==> src/rtl/uart_rx_deser_if.sv <==
// Byte stream from the UART receiver to the probe command decoder.
// The master presents the head byte; the slave accepts it with rx_ready.
interface uart_rx_deser_if;
  logic       rx_valid;
  logic [7:0] rx_data;
  logic       rx_ready;

  modport master (output rx_valid, output rx_data, input rx_ready);
  modport slave  (input rx_valid, input rx_data, output rx_ready);
endinterface

==> src/rtl/uart_rx_deser.sv <==
// 8N1 UART receiver: synchronizes rxd, recovers frames by mid-bit sampling
// and queues good bytes in a small FIFO. Framing and overrun errors are one-cycle pulses.
//
// state    | meaning
// ---------+-----------------------------------------------------------
// ST_IDLE  | line idle, waiting for a low level on rxs
// ST_START | half-bit wait, then confirm the start bit is still low
// ST_DATA  | sample 8 data bits LSB first, one per bit time
// ST_STOP  | one bit time, then sample the stop bit
// ST_BREAK | stop bit was low; wait for the line to return high
module uart_rx_deser #(
  parameter int CLKS_PER_BIT = 868,
  parameter int FIFO_DEPTH   = 4
) (
  input  logic            clk,
  input  logic            m_aresetn,
  input  logic            rxd,
  uart_rx_deser_if.master rx_if,
  output logic            frame_err,
  output logic            overrun
);
  localparam int CW = $clog2(CLKS_PER_BIT);
  localparam int AW = $clog2(FIFO_DEPTH);
  localparam logic [CW-1:0] HALF_TC = CW'(CLKS_PER_BIT / 2 - 1);
  localparam logic [CW-1:0] BIT_TC  = CW'(CLKS_PER_BIT - 1);
  localparam logic [CW-1:0] CNT_ONE = CW'(1);
  localparam logic [AW:0]   PTR_ONE = (AW + 1)'(1);

  typedef enum logic [2:0] {ST_IDLE, ST_START, ST_DATA, ST_STOP, ST_BREAK} state_t;

  logic          rxd_meta_q, rxd_meta_d, rxs_q, rxs_d;
  state_t        state_q, state_d;
  logic [CW-1:0] cnt_q, cnt_d;
  logic [2:0]    idx_q, idx_d;
  logic [7:0]    shreg_q, shreg_d;
  logic [AW:0]   wr_ptr_q, wr_ptr_d, rd_ptr_q, rd_ptr_d;
  logic [7:0]    mem_q [FIFO_DEPTH];
  logic [7:0]    mem_d [FIFO_DEPTH];
  logic          frame_err_q, frame_err_d, overrun_q, overrun_d;
  logic          push, pop, wr_en, empty, full;

  always_comb begin
    rxd_meta_d  = rxd;
    rxs_d       = rxd_meta_q;
    state_d     = state_q;
    cnt_d       = cnt_q + CNT_ONE;
    idx_d       = idx_q;
    shreg_d     = shreg_q;
    push        = 1'b0;
    frame_err_d = 1'b0;
    case (state_q)
      ST_IDLE: begin
        cnt_d = '0;
        if (!rxs_q) state_d = ST_START;
      end
      ST_START: begin
        if (cnt_q == HALF_TC) begin
          cnt_d   = '0;
          idx_d   = '0;
          state_d = rxs_q ? ST_IDLE : ST_DATA;
        end
      end
      ST_DATA: begin
        if (cnt_q == BIT_TC) begin
          cnt_d          = '0;
          shreg_d[idx_q] = rxs_q;
          idx_d          = idx_q + 3'd1;
          if (idx_q == 3'd7) state_d = ST_STOP;
        end
      end
      ST_STOP: begin
        if (cnt_q == BIT_TC) begin
          cnt_d = '0;
          if (rxs_q) begin
            push    = 1'b1;
            state_d = ST_IDLE;
          end else begin
            frame_err_d = 1'b1;
            state_d     = ST_BREAK;
          end
        end
      end
      ST_BREAK: begin
        cnt_d = '0;
        if (rxs_q) state_d = ST_IDLE;
      end
      default: begin
        cnt_d   = '0;
        state_d = ST_IDLE;
      end
    endcase
  end

  // A push into a full FIFO still lands when the head leaves in the same cycle.
  always_comb begin
    empty     = (wr_ptr_q == rd_ptr_q);
    full      = (wr_ptr_q[AW] != rd_ptr_q[AW]) && (wr_ptr_q[AW-1:0] == rd_ptr_q[AW-1:0]);
    pop       = !empty && rx_if.rx_ready;
    wr_en     = push && (!full || pop);
    overrun_d = push && full && !pop;
    mem_d     = mem_q;
    wr_ptr_d  = wr_ptr_q;
    rd_ptr_d  = rd_ptr_q;
    if (wr_en) begin
      mem_d[wr_ptr_q[AW-1:0]] = shreg_q;
      wr_ptr_d                = wr_ptr_q + PTR_ONE;
    end
    if (pop) rd_ptr_d = rd_ptr_q + PTR_ONE;
  end

  always_ff @(posedge clk or negedge m_aresetn) begin
    if (!m_aresetn) begin
      rxd_meta_q  <= 1'b1;
      rxs_q       <= 1'b1;
      state_q     <= ST_IDLE;
      cnt_q       <= '0;
      idx_q       <= '0;
      shreg_q     <= '0;
      wr_ptr_q    <= '0;
      rd_ptr_q    <= '0;
      mem_q       <= '{default: '0};
      frame_err_q <= 1'b0;
      overrun_q   <= 1'b0;
    end else begin
      rxd_meta_q  <= rxd_meta_d;
      rxs_q       <= rxs_d;
      state_q     <= state_d;
      cnt_q       <= cnt_d;
      idx_q       <= idx_d;
      shreg_q     <= shreg_d;
      wr_ptr_q    <= wr_ptr_d;
      rd_ptr_q    <= rd_ptr_d;
      mem_q       <= mem_d;
      frame_err_q <= frame_err_d;
      overrun_q   <= overrun_d;
    end
  end

  assign rx_if.rx_valid = !empty;
  assign rx_if.rx_data  = mem_q[rd_ptr_q[AW-1:0]];
  assign frame_err      = frame_err_q;
  assign overrun        = overrun_q;
endmodule

==> src/flat_wrapper.sv <==
// flat-port wrapper written by rule: the top's interface ports become plain ports
module uart_rx_deser_flat 
#(
  parameter int CLKS_PER_BIT = 868,
  parameter int FIFO_DEPTH   = 4
)
  (clk, m_aresetn, rxd, frame_err, overrun, rx_if_rx_valid, rx_if_rx_data, rx_if_rx_ready);
  uart_rx_deser_if rx_if_i ();
  input  logic clk;
  input  logic m_aresetn;
  input  logic rxd;
  output logic frame_err;
  output logic overrun;
  output wire logic [$bits(rx_if_i.rx_valid)-1:0] rx_if_rx_valid;
  output wire logic [$bits(rx_if_i.rx_data)-1:0] rx_if_rx_data;
  input wire logic [$bits(rx_if_i.rx_ready)-1:0] rx_if_rx_ready;
  assign rx_if_rx_valid = rx_if_i.rx_valid;
  assign rx_if_rx_data = rx_if_i.rx_data;
  assign rx_if_i.rx_ready = rx_if_rx_ready;
  uart_rx_deser #(.CLKS_PER_BIT(CLKS_PER_BIT), .FIFO_DEPTH(FIFO_DEPTH)) u_core (.clk(clk), .m_aresetn(m_aresetn), .rxd(rxd), .rx_if(rx_if_i), .frame_err(frame_err), .overrun(overrun));
endmodule
==> config.mk <==
export PLATFORM = asap7
export DESIGN_NAME = uart_rx_deser_flat
export DESIGN_NICKNAME = d
export VERILOG_FILES = /design/src/rtl/uart_rx_deser_if.sv /design/src/rtl/uart_rx_deser.sv /design/src/flat_wrapper.sv
export SDC_FILE = /design/constraint.sdc
export NUM_CORES = 1
export LEC_CHECK = 0
export ABC_CLOCK_PERIOD_IN_PS = 440
export BUFFER_PORTS_ARGS = -buffer_cell BUFx2_ASAP7_75t_R
export CORE_MARGIN = 1.2
export CORE_UTILIZATION = 66
export CORNER = TC
export DETAILED_ROUTE_END_ITERATION = 10
export PLACE_DENSITY = 0.89
export RECOVER_POWER = 100
export SLEW_MARGIN = 5
export SYNTH_ARGS = -nofsm -noshare
export SYNTH_HDL_FRONTEND = slang
export SYNTH_SLANG_ARGS = --single-unit
==> constraint.sdc <==
# times in ps, capacitances in fF
create_clock -name clk -period 440 [get_ports clk]
set_input_delay 22 -clock clk [delete_from_list [all_inputs] [get_ports clk]]
set_output_delay 22 -clock clk [all_outputs]
set_load 5 [all_outputs]
Word-level counts from Yosys, hierarchy flattened
Cells that the tools add are included.
Operators by class
  $lt $le $gt $ge: 5
  $add $sub $neg: 4
  bitwise operators: 2
  equality and inequality tests: 16
  reduce and logical (&&, ||, !) cells: 17
  multiplexer cells: 30
Operators with widths (count)
  $bwmux 32: 1
  $mux 3: 9
  $mux 8: 3
  $mux 10: 2
  $pmux 10 s2: 1
  $bmux 8 s2: 1
  $demux 8 s2: 1
  $pmux 3 s5: 1
  $add 10x1->10 const B: 1
  $eq 10x10->1 const B: 1
  $eq 10x9->1 const B: 1
  $ne 2x1->1 const B: 5
  $add 3x1->3 const B: 3
  $bwmux 8: 1
  $logic_and 1x1->1: 7
  $mux 1: 7
  $eq 3x2->1 const B: 2
  $eq 3x3->1 const B: 2
  $ge 3x3->1 const B: 2
  $not 2->3: 2
  $pmux 3 s2: 1
  $reduce_and 6->1: 1
  $lt 3x4->1 const B: 1
  $demux 1 s3: 1
  15 further kinds: 17
Storage, ports and cells
  register bits after elaboration: 66
  input bits: 4

Longest topological paths before layout
Gate-level depths: netlist of run 1.
  word-level depth: 6
  gate-level depth with buffers: 7
  mapped depth without buffers: 5

Worst setup path after synthesis of run 1
No wires, ideal clock.
  path kind: register -> register
  start point: register u_core.cnt_q[1]
  end point: register u_core.cnt_q[9]
  slack: 150.1 ps
  path buffers: 0
  stages on the path, launching flop included: 6
  data required time: 421.2 ps
  setup time: 18.8 ps
  arrival time: 271.2 ps
  cell sequence: DFFASRHQNx1 -> OR4x1 -> OR4x1 -> OR3x1 -> XOR2x2 -> AND2x2
On the way
  longest elaborated chain between the ends: 3
Ends and longest elaborated chain
  start, declared: RTL line uart_rx_deser.sv:33  | logic [CW-1:0] cnt_q, cnt_d;
  start signal, assigned: RTL line uart_rx_deser.sv:128  | cnt_q <= cnt_d;
  $add 10x1->10 (tied with other cells): RTL line uart_rx_deser.sv:46  | cnt_d = cnt_q + CNT_ONE;
  $mux 10 (on tied branches): RTL line uart_rx_deser.sv:57, uart_rx_deser.sv:64, uart_rx_deser.sv:72
  $pmux 10 s2 *: RTL line uart_rx_deser.sv:51  | case (state_q)
  named net u_core.cnt_d[9]: RTL line uart_rx_deser.sv:33
Mark *: on every way through the listed nets, which the timed path passes. The rest lies on a longest branch.
A chain may end at the register's enable or synchronous reset.

Worst setup path after layout of run 1
  start point: register u_core.rd_ptr_q[1]
  end point: output rx_if_rx_data[6]
On the way
  longest elaborated chain between the ends: 4
Ends and longest elaborated chain
  start, declared: RTL line uart_rx_deser.sv:36  | logic [AW:0] wr_ptr_q, wr_ptr_d, rd_ptr_q, rd_ptr_d;
  start signal, assigned: RTL line uart_rx_deser.sv:132  | rd_ptr_q <= rd_ptr_d;
  $not 2->3 (not written as such): RTL line uart_rx_deser.sv:140  | assign rx_if.rx_data = mem_q[rd_ptr_q[AW-1:0]];
  $bmux 8 s2: RTL line uart_rx_deser.sv:140
  $mux 8 (not written as such) (2 in a row): RTL line uart_rx_deser.sv:140
  end, declared: RTL line flat_wrapper.sv:15  | output wire logic [$bits(rx_if_i.rx_data)-1:0] rx_if_rx_data;
No other way between the ends. The select of a mux whose other input is x is not followed.

==> results of run 1 <==
-- worst min-delay path by stage --
stage,to,cells after the start,slack [ps]
final,u_core.rxd_meta_q$_DFF_PN1_,4,6
after CTS,u_core.rxd_meta_q$_DFF_PN1_,4,4
after detailed placement,u_core.rxd_meta_q$_DFF_PN1_,1,28
after floorplan,u_core.rxd_meta_q$_DFF_PN1_,0,-5
after global placement,u_core.rxd_meta_q$_DFF_PN1_,1,28
after global routing,u_core.rxd_meta_q$_DFF_PN1_,4,2
-- worst min-delay path: cells and delay by family --
kind / cells / cell delay [ps]
buffers and inverters: 4 / 66
-- metal layers --
layer,routed length (µm),up-vias,GRT usage [%]
M7,0,-,0
M6,0,0,0
M5,16,0,2.196
M4,83,18,1.734
M3,465,229,19.05
M2,304,1910,19.91
M1,-,1247,-
-- sequential cells by signal (all words and copies together) (netlist names), 3 cells and up --
register         count
u_core.state_q       3
u_core.shreg_q       8
u_core.cnt_q        10
u_core.mem_q        32
u_core.idx_q         3
u_core.rd_ptr_q      3
u_core.wr_ptr_q      3
-- cells in the final DEF (no fill, tap or decap) --
| cell type | synthesis | final |
|---|---|---|
| AO21x1 | 12 | 12 |
| OR2x2 | 11 | 11 |
| INVx3 | 0 | 3 |
| OAI22x1 | 1 | 1 |
| INVx1 | 26 | 27 |
| NAND2x1 | 20 | 20 |
| NOR3x1 | 1 | 1 |
| OAI21x1 | 13 | 13 |
| OA22x2 | 1 | 1 |
| AOI21x1 | 38 | 38 |
| INVx4 | 0 | 2 |
| AND4x1 | 4 | 5 |
| AND4x2 | 2 | 1 |
| XOR2x2 | 4 | 4 |
| XNOR2x2 | 7 | 7 |
| INVx2 | 2 | 1 |
| INVx5 | 0 | 1 |
| OA211x2 | 8 | 8 |
| OR5x1 | 2 | 5 |
| NOR2x2 | 2 | 1 |
| BUFx2 | 17 | 31 |
| OA21x2 | 15 | 15 |
| AND5x2 | 2 | 2 |
| AND5x1 | 7 | 7 |
| TIEHIx1 | 1 | 66 |
| BUFx8 | 0 | 1 |
| AND3x1 | 9 | 9 |
| OR4x1 | 7 | 7 |
| OR5x2 | 4 | 1 |
| OR3x1 | 4 | 4 |
| AND2x2 | 41 | 41 |
| NOR2x1 | 10 | 11 |
| DFFASRHQNx1 | 66 | 66 |
-- per-stage QoR --
step                      area [µm²]  instances  hold WS [ps]  utilization, %
after floorplan                54.95        409        -4.668               -
after global placement         56.02        465         27.64           73.66
after detailed placement       56.02        465         28.05           73.66
after CTS                      57.78        487         4.481           75.98
after global routing           57.62        487         2.302           75.77
final                          57.62        487         5.873           75.77
-- logic make-up (layout without fill, tap and decap cells) --
kind of cell | Yosys count | count (layout) | share of synthesized area, %
other | 1 | 66 | 0.08394
DFF | 66 | 66 | 48.01
AOI/OAI and AO/OA | 88 | 88 | 18.72
and+or+nand+nor | 126 | 126 | 23.56
buffers and inverters | 52 | 66 | 6.240
xor gates and xnor gates | 11 | 11 | 3.386
-- power by group through the flow --
stage / registers, mW / clock network, mW / logic, mW
2_1_floorplan: 0.144 / 0 / 0.130
3_3_place_gp: 0.149 / 0 / 0.145
3_5_place_dp: 0.149 / 0 / 0.146
4_1_cts: 0.145 / 0.103 / 0.147
5_1_grt: 0.145 / 0.108 / 0.152
6_report: 0.145 / 0.103 / 0.146
-- repair_timing --
action / CTS / global route
setup buffers: 0 / 0
endpoints found under the hold margin: 36 / 0
hold buffers: 6 / 0
-- area by class of cell --
type	count	share of cell area, %
clock buffers	10	1.442
clock inverters	6	0.8603
inverters	28	2.151
multi-input cells	225	41.09
flip-flops and latches	66	43.42
well taps	64	3.239
tie cells	66	5.010
repair buffers	22	2.783
-- synthesized netlist by cell type, drive strengths merged --
cell type	number	area, µm²
DFFASRHQN	66	25.02
AND2	41	3.587
AOI21	38	4.432
INV	28	1.254
BUF	24	1.997
NAND2	20	1.750
OA21	15	1.531
OAI21	13	1.516
AO21	12	1.050
NOR2	12	1.166
OR2	11	0.9623
AND3	9	0.7873
AND5	9	1.400
OA211	8	0.9331
OR4	7	0.7144
XNOR2	7	1.123
AND4	6	0.6415
OR5	6	0.7582
OR3	4	0.3499
XOR2	4	0.6415
NOR3	1	0.1604
OA22	1	0.1458
OAI22	1	0.1458
TIEHI	1	0.04374
==> results.ini, run 1 <==
[setup_path]
max_stage_delay_ps=72
crit_buf_inv=3
path_class=reg2out
crit_path_frequent_cell=BUFx2
crit_path_end=rx_if_rx_data[6]
reg2reg_to=u_core.mem_q[17]$_DFFE_PN0P_
crit_slowest_cell=INVx1
r2r_slack_ps=93
worst_ep_required_time_ps=418
r2r_cells=5
worst-path-max-fanout=26
critPathTopFamily=buffers and inverters
arrival_ps=347
cp_cell_sequence=BUFx2 > INVx1 > OAI21x1 > AO21x1 > BUFx2
cp.depth=5
rr_startpoint=u_core.rd_ptr_q[0]$_DFFE_PN0P_
worstSetupStartpointType=register
endpoint_kind=output pin
cp-startpoint=u_core.rd_ptr_q[1]$_DFFE_PN0P_

[floorplanning]
die-width_um=11.29
ioPinCount=15
num_rows=32
die_y_um=11.29
die-area_um2=127.4
start_util_pct=68.52
core-area_um2=76.05

[sta]
fmax_mhz=2710
rsz0062_at_grt=no
worst_pin_slew_ps=210.4
timing.final.crit_share_pct=83.88
hold_viol_final=0
clock_skew_ps=6.318
drv_slew=0
setup_violations=0
relSlewSlack_pct=34.25
fin_setup_tns_ps=0
setup_slack_ps=70.93
period_needed_ps=369.1

[global_routing]
track_usage_pct=8.848
grt_max_degree=47
grt_pass1_vias=3052
grt_overflow=0
grt_pass1_wl_um=1455

[power_and_ir_drop]
leakage_nw=44.32
p_comb_share_pct=37.1
swShare_pct=40.47
power_uw=393.0
seqPwrFrac_pct=36.8
p_switching_uw=159.0
ir_worst_vdd_mv=2.410
p_int_uw=233.9
cellPowerDensity_nw_per_um2=6820
clockPowerShare_pct=26.1

[detailed_routing]
drt-pass1-iter-count=4
drc=0
viasPerCell=6.990
final_antenna_net_count=0
wl_per_cell_um=1.786
vias=3404
drt-total-wl_um=870
drt_iter0_markers=91

[final_layout]
nets=422
syn2layout_area_growth_pct=10.58
multi_input_area_um2=23.68
ff_latch_area_um2=25.02
num_antenna_cells=0
nFillCells=377
drive_above_1_share_pct=30.97

[clock_network]
clkSlewWorstSetupHoldPaths_ps=37
ctsRootBufferMaster=BUFx2
cts_resized=0
cts_tree=built
numCtsBuffers=9
insertion_delay_ps=63
clkSinkCount=66
htreeDepth=3
cts.path.max_buffers=2

[place]
place_ws_ps=121.6
gp_congestion=0.5901
port_buffers=14
post-dp-hpwl_um=635.4

[synthesis]
synthCells=344
ys_seq_area_share_pct=48.01
syn_avg_cell_area_um2=0.1515
syn_area_um2=52.11
synth.ff_latch_count=66
synth_warnings=1
yosys.cell_types.count=32

[hold_path]
hold_class=in2reg
hp-start=rxd

[run_status]
status=finished, final reports clean

[run]
cap_violations=0

(Power assumes the default switching activity.)
==> inputs of run 2 (changes only) <==
--- a/config.mk
+++ b/config.mk
@@ -5,13 +5,13 @@
 export SDC_FILE = /design/constraint.sdc
 export NUM_CORES = 1
 export LEC_CHECK = 0
-export ABC_CLOCK_PERIOD_IN_PS = 440
+export ABC_CLOCK_PERIOD_IN_PS = 329
 export BUFFER_PORTS_ARGS = -buffer_cell BUFx2_ASAP7_75t_R
 export CORE_MARGIN = 1.2
-export CORE_UTILIZATION = 66
+export CORE_UTILIZATION = 56
 export CORNER = TC
 export DETAILED_ROUTE_END_ITERATION = 10
-export PLACE_DENSITY = 0.89
+export PLACE_DENSITY = 0.81
 export RECOVER_POWER = 100
 export SLEW_MARGIN = 5
 export SYNTH_ARGS = -nofsm -noshare
==> constraint.sdc (replaced) <==
# times in ps, capacitances in fF
create_clock -name clk -period 329 [get_ports clk]
set_input_delay 16.45 -clock clk [delete_from_list [all_inputs] [get_ports clk]]
set_output_delay 16.45 -clock clk [all_outputs]
set_load 5 [all_outputs]
==> run 2 against run 1 <==
Compared with the run above:
- sequential cell count stayed put
- via count is 0.12% higher
- die area is 14% higher
- register-to-register slack worse by 79 ps
- sequential share of layout area is 1.4 points lower
- combinational power is 42% higher
- clock-buffer cell count is 3 higher
- hold slack better by 0.85 ps
- worst setup slack worse by 57 ps
- utilization is 9.8 points lower
- critical path type is now reg2reg
- critical endpoint is now u_core.mem_q[4]$_DFFE_PN0P_
- largest power group unchanged
- highest routed layer unchanged
==> results.ini, run 2 (same netlist as run 1, synthesis figures left out) <==
[power_and_ir_drop]
leakage_nw=47.48  ; +7.1%
power_uw=550.6  ; +40%
cellPowerDensity_nw_per_um2=9247  ; +36%
ir_worst_vdd_mv=4.061  ; +68%

[floorplanning]
start_util_pct=57.69  ; -11 points
die-width_um=12.05  ; +6.7%
num_rows=35  ; +9.4%
die_y_um=12.05  ; +6.7%
ioPinCount=15  ; unchanged
core-area_um2=90.32  ; +19%
die-area_um2=145.1  ; +14%

[setup_path]
path_class=reg2reg
worst_ep_required_time_ps=372  ; -46 ps
r2r_slack_ps=14  ; -79 ps
r2r_cells=5  ; unchanged
arrival_ps=358  ; +11 ps
worstSetupStartpointType=register
reg2reg_to=u_core.mem_q[4]$_DFFE_PN0P_
worst-path-max-fanout=11  ; -58%
endpoint_kind=register
rr_startpoint=u_core.cnt_q[4]$_DFF_PN0_

[detailed_routing]
vias=3408  ; +0.12%
final_antenna_net_count=0  ; unchanged
drt_iter0_markers=92  ; +1.1%
drt-pass1-iter-count=4  ; unchanged
viasPerCell=6.682  ; -4.4%
drc=0  ; unchanged
drt-total-wl_um=867  ; -0.34%
wl_per_cell_um=1.700  ; -4.8%

[global_routing]
grt_pass1_wl_um=1485  ; +2.1%
grt_max_degree=45  ; -4.3%
grt_pass1_vias=3161  ; +3.6%
track_usage_pct=7.587  ; -1.3 points
grt_overflow=0  ; unchanged

[clock_network]
clkSinkCount=66  ; unchanged
insertion_delay_ps=64  ; about the same
cts.path.max_buffers=2  ; unchanged
cts_setup_buffers=0  ; unchanged
htreeDepth=3  ; unchanged
numCtsBuffers=9  ; unchanged
ctsRootBufferMaster=BUFx2
cts_tree=built
clkSlewWorstSetupHoldPaths_ps=36  ; about the same

[place]
port_buffers=14  ; unchanged
placedCellCount=484  ; +4.1%
place_ws_ps=19.58  ; -102.0 ps
post-dp-hpwl_um=633.8  ; -0.25%
gp_congestion=0.5628  ; -4.6%

[final_layout]
mostFrequentLayoutCells=DFFASRHQNx1 (66), TIEHIx1 (66), AND2x2 (41), AOI21x1 (38), BUFx2 (37)
nets=439  ; +4.0%
num_antenna_cells=0  ; unchanged
fin_cells=510  ; +4.7%
fin_util_pct=65.92  ; -9.8 points
drive_above_1_share_pct=34.55  ; +3.6 points
reg_top3=u_core.mem_q (32), u_core.cnt_q (10), u_core.shreg_q (8)
largest_reg_flops=32  ; unchanged
regMostFlops=u_core.mem_q
syn2layout_area_growth_pct=14.27

[sta]
rsz0062_at_grt=no
hold_viol_final=0  ; unchanged
relSlewSlack_pct=38.74  ; +4.5 points
drv_slew=0  ; unchanged
worst_pin_slew_ps=196.0  ; -14.38 ps
setup_slack_ps=13.62  ; -57.31 ps
timing.final.crit_share_pct=95.86
setup_violations=0  ; unchanged
fin_setup_tns_ps=0  ; unchanged
period_needed_ps=315.4
clock_skew_ps=7.007  ; +0.6892 ps
fmax_mhz=3171

[hold_path]
hp-start=rx_if_rx_ready
min_to=u_core.rd_ptr_q[0]$_DFFE_PN0P_
hold_class=in2reg
min_path_cells=5  ; +1

[run_status]
status=finished, final reports clean

[run]
cap_violations=0  ; unchanged

## run 2: cell types whose count changed in the layout (fill, tap and decap cells not counted), moves of 2 or more
cell    change
BUFx10      +2
INVx1       -2
BUFx2       +6
BUFx3      +12
## run 2: repair_timing
item,4_1_cts,5_1_grt
hold endpoints to repair,26,0
setup endpoints to repair,8,8
resized for setup,1,2
cloned,0,0
hold buffers,10,0
## run 2: where the power goes
part	leakage, nW	internal [mW]	switching, mW	total (mW)
registers	11.9	0.183	0.00451	0.188
clock network	1.79	0.0696	0.0861	0.156
logic	33.8	0.0876	0.119	0.207
total	47.5	0.340	0.210	0.551
## run 2: worst max-delay path by stage
| stage | slack [ps] | startpoint | to |
|---|---|---|---|
| floorplan | 39 | u_core.cnt_q[1]$_DFF_PN0_ | u_core.cnt_q[9]$_DFF_PN0_ |
| global placement | 27 | u_core.cnt_q[4]$_DFF_PN0_ | u_core.mem_q[4]$_DFFE_PN0P_ |
| detailed placement | 20 | u_core.cnt_q[4]$_DFF_PN0_ | u_core.mem_q[1]$_DFFE_PN0P_ |
| CTS | 5 | u_core.rd_ptr_q[0]$_DFFE_PN0P_ | rx_if_rx_data[5] |
| global route | 5 | u_core.cnt_q[4]$_DFF_PN0_ | u_core.mem_q[24]$_DFFE_PN0P_ |
| finish | 14 | u_core.cnt_q[4]$_DFF_PN0_ | u_core.mem_q[4]$_DFFE_PN0P_ |
## run 2: per-layer routing
| layer | global-route usage, % | share of wire (%) | up-vias | routed length (µm) |
|---|---|---|---|---|
| M5 | 1.951 | 1.5 | 0 | 13 |
| M3 | 15.82 | 52 | 153 | 455 |
| M1 | - | - | 1281 | - |
| M4 | 1.568 | 8.5 | 18 | 74 |
| M6 | 0 | 0 | 0 | 0 |
| M2 | 17.52 | 37 | 1956 | 323 |
| M7 | 0 | 0 | - | 0 |
## run 2: through the flow
stage               hold slack (ps)  area, µm²
CTS                           6.289      59.68
detailed placement            22.21      57.39
global placement              22.07      57.39
floorplan                    -10.22      54.95
finish                        6.720      59.54
global route                  3.839      59.54
## run 2: layout make-up
class | instances | area [µm²]
inverter | 28 | 1.283
fill | 471 | 30.78
clock buffer | 13 | 1.312
multi-input combinational | 225 | 23.75
tie | 66 | 2.887
clock inverter | 3 | 0.2333
tap | 70 | 2.041
timing repair buffer | 39 | 3.018
sequential | 66 | 25.02
## run 2: worst max-delay path: stages, from the launching register on
cell and delay (ps):
DFFASRHQNx1 66, INVx1 19, OR5x1 82, OR5x1 79
AND2x2 35, AOI21x1 12
